$ cat config.mk
export PLATFORM = asap7
export DESIGN_NAME = clb_cfg_loader_flat
export DESIGN_NICKNAME = d
export VERILOG_FILES = /design/src/rtl/clb_cfg_loader_if.sv /design/src/rtl/clb_cfg_loader.sv /design/src/flat_wrapper.sv
export SDC_FILE = /design/constraint.sdc
export NUM_CORES = 1
export LEC_CHECK = 0
export BUFFER_PORTS_ARGS = -buffer_cell BUFx2_ASAP7_75t_R
export CAP_MARGIN = 20
export CORE_MARGIN = 3
export CORE_UTILIZATION = 45
export CORNER = BC
export CTS_CLUSTER_DIAMETER = 25
export DETAILED_ROUTE_END_ITERATION = 10
export GPL_TIMING_DRIVEN = 0
export PLACE_DENSITY_LB_ADDON = 0.2
export SLEW_MARGIN = 20
export SYNTH_ARGS = -nofsm -noshare
export SYNTH_HDL_FRONTEND = slang
export SYNTH_SLANG_ARGS = --single-unit
$ cat constraint.sdc
# times in ps, capacitances in fF
create_clock -name K -period 510 [get_ports K]
set_clock_uncertainty 20 [all_clocks]
set_input_delay 76.5 -clock K [delete_from_list [all_inputs] [get_ports K]]
set_output_delay 76.5 -clock K [all_outputs]
set_load 2 [all_outputs]
$ cat src/rtl/clb_cfg_loader_if.sv
// clb_cfg_loader_if: serial stream in, committed CLB configuration and status out
interface clb_cfg_loader_if #(parameter int CFG_W = 37);
   logic             CE;
   logic             DIN;
   logic [CFG_W-1:0] CFG;
   logic             DONE;
   logic             BUSY;
   logic             ERR;
   modport master (output CE, DIN, input CFG, DONE, BUSY, ERR);
   modport slave (input CE, DIN, output CFG, DONE, BUSY, ERR);
endinterface

$ cat src/rtl/clb_cfg_loader.sv
// clb_cfg_loader: hunts for a sync word, shifts in one parity-protected frame and
// commits it atomically to the CLB configuration bus.
module clb_cfg_loader #(
   parameter logic [7:0] SYNC = 8'hB2,
   parameter int CFG_W = 37,
   parameter int CNT_W = 6
) (
   input logic K,
   input logic RST,
   clb_cfg_loader_if.slave bus
);
   // mem, comboption, mux2..6, o2m x_0, o2m x_1, DQmux, floporlatch
   localparam logic [CFG_W-1:0] CFG_RST = CFG_W'({16'h0116, 2'b00, 2'b10, 2'b10, 2'b10, 2'b00, 2'b00,
                                                  3'b000, 3'b111, 2'b00, 1'b0});
   localparam logic [CNT_W-1:0] LAST = CNT_W'(CFG_W - 1);
   typedef enum logic [1:0] {HUNT, LOAD, PAR} state_t;
   state_t state, nxt;
   logic [7:0] sync_reg;
   logic [CFG_W-1:0] frame, cfg;
   logic [CNT_W-1:0] cnt;
   logic acc, done, err, hit, commit;
   always_comb begin
      nxt = state;
      hit = bus.CE && state == HUNT && {sync_reg[6:0], bus.DIN} == SYNC;
      commit = bus.CE && state == PAR && !(acc ^ bus.DIN);
      if (hit) nxt = LOAD;
      else if (bus.CE && state == LOAD && cnt == LAST) nxt = PAR;
      else if (bus.CE && state == PAR) nxt = HUNT;
   end
   always_ff @(posedge K or posedge RST)
      if (RST) state <= HUNT;
      else state <= nxt;
   always_ff @(posedge K or posedge RST)
      if (RST) begin
         sync_reg <= '0;
         frame <= '0;
         cnt <= '0;
         acc <= 1'b0;
         cfg <= CFG_RST;
         done <= 1'b0;
         err <= 1'b0;
      end else begin
         done <= commit;
         if (bus.CE && state == HUNT) begin
            sync_reg <= {sync_reg[6:0], bus.DIN};
            if (hit) begin
               cnt <= '0;
               acc <= 1'b0;
               err <= 1'b0;
            end
         end else if (bus.CE && state == LOAD) begin
            frame <= {frame[CFG_W-2:0], bus.DIN};
            acc <= acc ^ bus.DIN;
            cnt <= cnt + 1'b1;
         end else if (bus.CE && state == PAR) begin
            sync_reg <= '0;
            err <= !commit;
            if (commit) cfg <= frame;
         end
      end
   assign bus.CFG = cfg;
   assign bus.DONE = done;
   assign bus.ERR = err;
   assign bus.BUSY = state != HUNT;
endmodule

$ cat src/flat_wrapper.sv
// flat-port wrapper written by rule: the top's interface ports become plain ports
module clb_cfg_loader_flat 
#(
   parameter logic [7:0] SYNC = 8'hB2,
   parameter int CFG_W = 37,
   parameter int CNT_W = 6
)
  (K, RST, bus_CE, bus_DIN, bus_CFG, bus_DONE, bus_BUSY, bus_ERR);
  clb_cfg_loader_if #(.CFG_W(CFG_W)) bus_i ();
  input logic K;
  input logic RST;
  input wire logic [$bits(bus_i.CE)-1:0] bus_CE;
  input wire logic [$bits(bus_i.DIN)-1:0] bus_DIN;
  output wire logic [$bits(bus_i.CFG)-1:0] bus_CFG;
  output wire logic [$bits(bus_i.DONE)-1:0] bus_DONE;
  output wire logic [$bits(bus_i.BUSY)-1:0] bus_BUSY;
  output wire logic [$bits(bus_i.ERR)-1:0] bus_ERR;
  assign bus_i.CE = bus_CE;
  assign bus_i.DIN = bus_DIN;
  assign bus_CFG = bus_i.CFG;
  assign bus_DONE = bus_i.DONE;
  assign bus_BUSY = bus_i.BUSY;
  assign bus_ERR = bus_i.ERR;
  clb_cfg_loader #(.SYNC(SYNC), .CFG_W(CFG_W), .CNT_W(CNT_W)) u_core (.K(K), .RST(RST), .bus(bus_i));
endmodule
==> results of run 1 <==
[routing by layer]
metal	up-vias	share of wire	global-route usage
M2	2071	0.39	0.0910
M1	1377	-	-
M5	0	0.029	0.0143
M3	146	0.50	0.0809
M7	-	0	0
M6	0	0	0
M4	40	0.081	0.0168
[power by group through the flow]
stage / Clock, W / Combinational, W / Sequential [W]
6_report: 0.000161 / 0.000417 / 0.000487
5_1_grt: 0.000171 / 0.000444 / 0.000493
4_1_cts: 0.000163 / 0.000426 / 0.000488
3_5_place_dp: 0 / 0.000424 / 0.000496
3_3_place_gp: 0 / 0.000418 / 0.000498
2_1_floorplan: 0 / 0.000326 / 0.000490
[synth_stat cells]
cell	instances	area, um^2
BUFx3	5	0.437
TIEHIx1	1	0.0437
DFFASRHQNx1	92	34.9
OAI21x1	5	0.583
OA211x2	2	0.233
AND4x1	5	0.510
OR3x1	3	0.262
NAND3x1	2	0.321
AND2x2	37	3.24
AO32x1	2	0.233
BUFx12f	2	0.525
AOI21x1	39	4.55
OR4x1	3	0.306
AND3x1	3	0.262
OA21x2	40	4.08
BUFx6f	2	0.292
NAND2x1	47	4.11
AND2x4	1	0.146
NOR2x1	3	0.262
OAI22x1	5	0.729
AND3x4	1	0.204
XOR2x2	1	0.160
OR2x2	1	0.0875
INVx1	50	2.19
AO21x1	4	0.350
AOI211x1	2	0.350
BUFx2	12	0.875
[layout make-up]
cell class	instances	area [um^2]	area share
flip-flops and latches	92	34.9	0.485
multi-input cells	206	21.0	0.291
tie cells	92	4.02	0.0559
repair buffers	44	3.70	0.0514
well taps	82	2.39	0.0332
inverters	50	2.22	0.0308
plain buffers	21	2.13	0.0296
clock buffers	14	1.59	0.0221
clock inverters	1	0.0729	0.00101
[worst paths after layout]
path / endpoint / slack, ps / cells after the start
setup / recovery: bus_BUSY / 255 / 3
hold / removal: u_core.bus.CFG[20] / 17 / 2
setup reg to reg: u_core.frame[2] / 301 / 5
hold reg to reg: u_core.sync_reg[1] / 18 / 1
max in group asynchronous: u_core.bus.CFG[3] / 355 / 4
min in group K: u_core.sync_reg[1] / 18 / 1
[cells by family after synthesis]
| family | count (synthesis) | share of synthesized area |
|---|---|---|
| other | 1 | 0.000726 |
| and+or+nand+nor | 106 | 0.161 |
| xor gates and xnor gates | 1 | 0.00266 |
| buffers and inverters | 71 | 0.0717 |
| DFF | 92 | 0.579 |
| AOI/OAI and AO/OA | 99 | 0.185 |
[through the flow]
step                total power (W)   util  instances
global placement           0.000916  0.547        585
floorplan                  0.000816      -        461
CTS                         0.00108  0.565        602
detailed placement         0.000920  0.552        587
finish                      0.00106  0.565        602
global route                0.00111  0.565        602
==> impl_metrics.yaml, run 1 <==
clock_tree:
  insertion_delay_ps: 48
  htree_levels: 3
  cts_resized: 0
  hold_buffers: 0
  clkTransAtPathRegs_ps: 20
  cts_sinks: 92
  cts_root_buf: "BUFx4"
  cts_buffers: 9
  cts_tree: "done"
  post_cts.repair.setup_buffers: 0
  clock_path_buffers: 2
place:
  dp_slack_ps: 272
  port_buffers: 42
  gp_congestion: 0.506
  dpl_cell_area_um2: 70.3
  dp_hpwl_um: 761
pwr:
  pwr-share-seq: 0.457
  p_int_w: 0.000679
  vdd_ir_drop_max_v: 0.00355
  netSwitchingPower_w: 0.000385
  switching_share: 0.362
  power_frac_clock: 0.151
  power_density_nw_per_um2: 14800
  pwr-share-comb: 0.392
  power_leakage_nw: 37.1
detailed_routing:
  dr_wl_m4_um: 83
  routedWlPerCell_um: 1.70
  first_iter_violations: 110
  route.m3.wl_um: 514
  drt-pass1-iter-count: 3
  ant_nets: 0
  drc: 0
  vias: 3634
  viasPerCell: 6.04
  drt-m2-wl_um: 396
  wirelength_mm: 1.03
critical_path:
  max_stage_delay_ps: 55
  worstPathRequired_ps: 414
  worst-path-max-fanout: 10
  crit_chain: "BUFx3 > NAND2x1 > BUFx2"
  crit_family: "flip-flops"
  critical_path_buf_inv_count: 2
  startpoint_type: "flop"
  r2r-start: "u_core.state[1]"
  crit_path_top_delay_cell: "DFFASRHQNx1"
  critPathCaptureType: "primary output"
  path_class: "flop to primary output"
  cp.arrival_ps: 158
  startpoint: "u_core.state[0]"
finish:
  drive_gt1_frac: 0.315
  syn2layout_area_growth_pct: 19.5
  nFillCells: 670
  fin_area_um2: 72.0
  layout_common_cells: "DFFASRHQNx1 (92), TIEHIx1 (92), BUFx2 (56)"
  diodes: 0
  nets: 520
sta:
  finalCritPeriodShare: 0.500
  finalWorstSetupSlack_ps: 255
  setup_tns_ps: 0
  timing.fmax_mhz: 3920
  hold_viol_final: 0
  tightest_slew_ps: 72.5
  finalWorstPathRequiredPeriod_ps: 255
  setup_viol: 0
  rsz0062_at_grt: "false"
  fin_hold_ws_ps: 16.7
  slew_viol_final: 0
  slew_headroom: 0.774
logic_synthesis:
  yosysWarnings: 1
  ys_types: 27
  netlist_area_um2: 60.2
  ys_ff_latch: 92
  ys_seq_area_frac: 0.579
  avgSynthCellArea_um2: 0.163
  netlist_instances: 370
floorplanning:
  start_util: 0.473
  row_count: 41
  die_h_um: 17.6
  dieWidth_um: 17.6
  io_pins: 44
  dieArea_um2: 309
  core_area_um2: 127
worst_hold_path:
  timing.hold.worst.class: "primary input to async pin"
global_routing:
  grt_pass1_vias: 3308
  grt_max_degree: 38
  grt_pass1_wl_mm: 1.66
  overflow: 0
  track_usage: 0.0415
flow_run:
  drv_cap: 0
outcome:
  status: "finished clean"
Power figures use the tool's default switching activity.
==> inputs of run 2 (changes only) <==
==> constraint.sdc (replaced) <==
# times in ps, capacitances in fF
create_clock -name K -period 250 [get_ports K]
set_clock_uncertainty 20 [all_clocks]
set_input_delay 37.5 -clock K [delete_from_list [all_inputs] [get_ports K]]
set_output_delay 37.5 -clock K [all_outputs]
set_load 2 [all_outputs]
==> run 2 against run 1 <==
Against the previous run: sequential share of layout area is 0.21 points lower; sequential power is 100% higher; highest routed layer unchanged; die area stayed put; non-clock buffer count is 4 higher; wire length is 1.1% lower; utilization is 0.25 points higher; via count is 0.88% lower; hold slack worse by 14 ps; first-iteration DRC count is 2.7% higher; total power is 110% higher.
==> impl_metrics.yaml, run 2 (same netlist as run 1, synthesis figures left out) <==
sta:
  slew_viol_final: 0
  rsz0062_at_grt: "false"
  setup_tns_ps: 0
  setup_viol: 0
  hold_viol_final: 0
  finalCritPeriodShare: 0.866
  tightest_slew_ps: 111
  timing.fmax_mhz: 4620
  slew_headroom: 0.652
  finalWorstPathRequiredPeriod_ps: 217
critical_path:
  worst-path-max-fanout: 10
  critPathCaptureType: "primary output"
  path_class: "flop to primary output"
  crit_family: "flip-flops"
  critical_path_buf_inv_count: 2
  crit_path_top_delay_cell: "DFFASRHQNx1"
  crit_chain: "BUFx3 > NAND2x1 > BUFx2"
  startpoint_type: "flop"
  worstPathRequired_ps: 193
  cp.arrival_ps: 159
  max_stage_delay_ps: 54
  r2r_setup_slack_ps: 38
place:
  port_buffers: 42
  dp_hpwl_um: 760
  gp_congestion: 0.509
clock_tree:
  clock_path_buffers: 2
  hold_buffers: 5
  cts_root_buf: "BUFx4"
  cts_sinks: 92
  cts_resized: 0
  cts_buffers: 9
  insertion_delay_ps: 48
  htree_levels: 3
  clkTransAtPathRegs_ps: 19
  cts_tree: "done"
  post_cts.repair.setup_buffers: 0
detailed_routing:
  wirelength_mm: 1.01
  route.m3.wl_um: 505
  vias: 3602
  first_iter_violations: 113
  ant_nets: 0
  dr_wl_m4_um: 75
  drt-pass1-iter-count: 3
  routedWlPerCell_um: 1.67
  drc: 0
  dr.max_layer_used: "M5"
  drt-m2-wl_um: 399
  viasPerCell: 5.93
finish:
  drive_gt1_frac: 0.322
  diodes: 0
  final-seq-area_um2: 34.9
  syn2layout_area_growth_pct: 20.1
  multi_input_area_um2: 21.0
  nFillCells: 706
  nets: 524
  layout_common_cells: "DFFASRHQNx1 (92), TIEHIx1 (92), BUFx2 (61)"
pwr:
  switching_share: 0.355
  power_leakage_nw: 37.3
  power_frac_clock: 0.163
  p_int_w: 0.00142
  pwr-share-seq: 0.451
  power_density_nw_per_um2: 30400
  netSwitchingPower_w: 0.000782
  power.total_w: 0.00220
  pwr-share-comb: 0.386
  vdd_ir_drop_max_v: 0.00747
floorplanning:
  row_count: 41
  dieArea_um2: 309
  start_util: 0.473
  dieWidth_um: 17.6
  io_pins: 44
  core_area_um2: 127
  die_h_um: 17.6
flow_run:
  drv_cap: 0
outcome:
  status: "finished clean"
worst_hold_path:
  timing.hold.worst.class: "primary input to flop"
global_routing:
  track_usage: 0.0423
  grt_pass1_wl_mm: 1.68
  grt_max_degree: 51
  grt_pass1_vias: 3360
  overflow: 0
run 2: metal layers:
metal,vias up,track usage
M1,1386,-
M2,2031,0.0927
M3,144,0.0825
M4,41,0.0154
M5,0,0.0159
M6,0,0
M7,-,0
run 2: final timing paths:
| path | startpoint | endpoint | depth (start not counted) |
|---|---|---|---|
| worst max register to register | u_core.state[1] | u_core.frame[3] | 5 |
| max in group asynchronous | RST | u_core.bus.CFG[5] | 5 |
| worst max-delay path | u_core.state[0] | bus_BUSY | 3 |
| worst min-delay path | bus_DIN | u_core.frame[0] | 3 |
| worst min register to register | u_core.sync_reg[0] | u_core.sync_reg[1] | 1 |
| min in group asynchronous | RST | u_core.bus.CFG[28] | 4 |
run 2: through the flow:
step | utilization | std cells | cell area [um^2] | setup WS [ps] | hold slack (ps)
after floorplan | - | 461 | 64.2 | 62.0 | 17.3
after global placement | 0.547 | 585 | 69.7 | 18.0 | 18.1
after detailed placement | 0.550 | 586 | 70.0 | 43.0 | 18.5
after CTS | 0.568 | 607 | 72.3 | 31.5 | 0.613
after global routing | 0.568 | 607 | 72.3 | 24.7 | 0.678
final | 0.568 | 607 | 72.3 | 33.5 | 3.03
run 2: power groups by stage:
| stage | combinational, W | sequential (W) | clock, W |
|---|---|---|---|
| finish | 0.000848 | 0.000993 | 0.000359 |
| global route | 0.000906 | 0.00101 | 0.000381 |
| CTS | 0.000868 | 0.000996 | 0.000365 |
| detailed placement | 0.000863 | 0.00101 | 0 |
| global placement | 0.000853 | 0.00101 | 0 |
| floorplan | 0.000666 | 0.000996 | 0 |
run 2: worst reg2reg max path: cells and delay by family, from the launching register on:
family          cells  stage delay (ps)
simple gates        3               78
flops               1               58
buf+inv             1               32
compound gates      1                9
run 2: layout make-up:
cell class              instances  share of cell area
inverters                      50              0.0307
clock buffers                  16              0.0268
flip-flops and latches         92               0.482
tie cells                      92              0.0557
well taps                      82              0.0331
plain buffers                  21              0.0294
repair buffers                 48              0.0518
multi-input cells             206               0.290
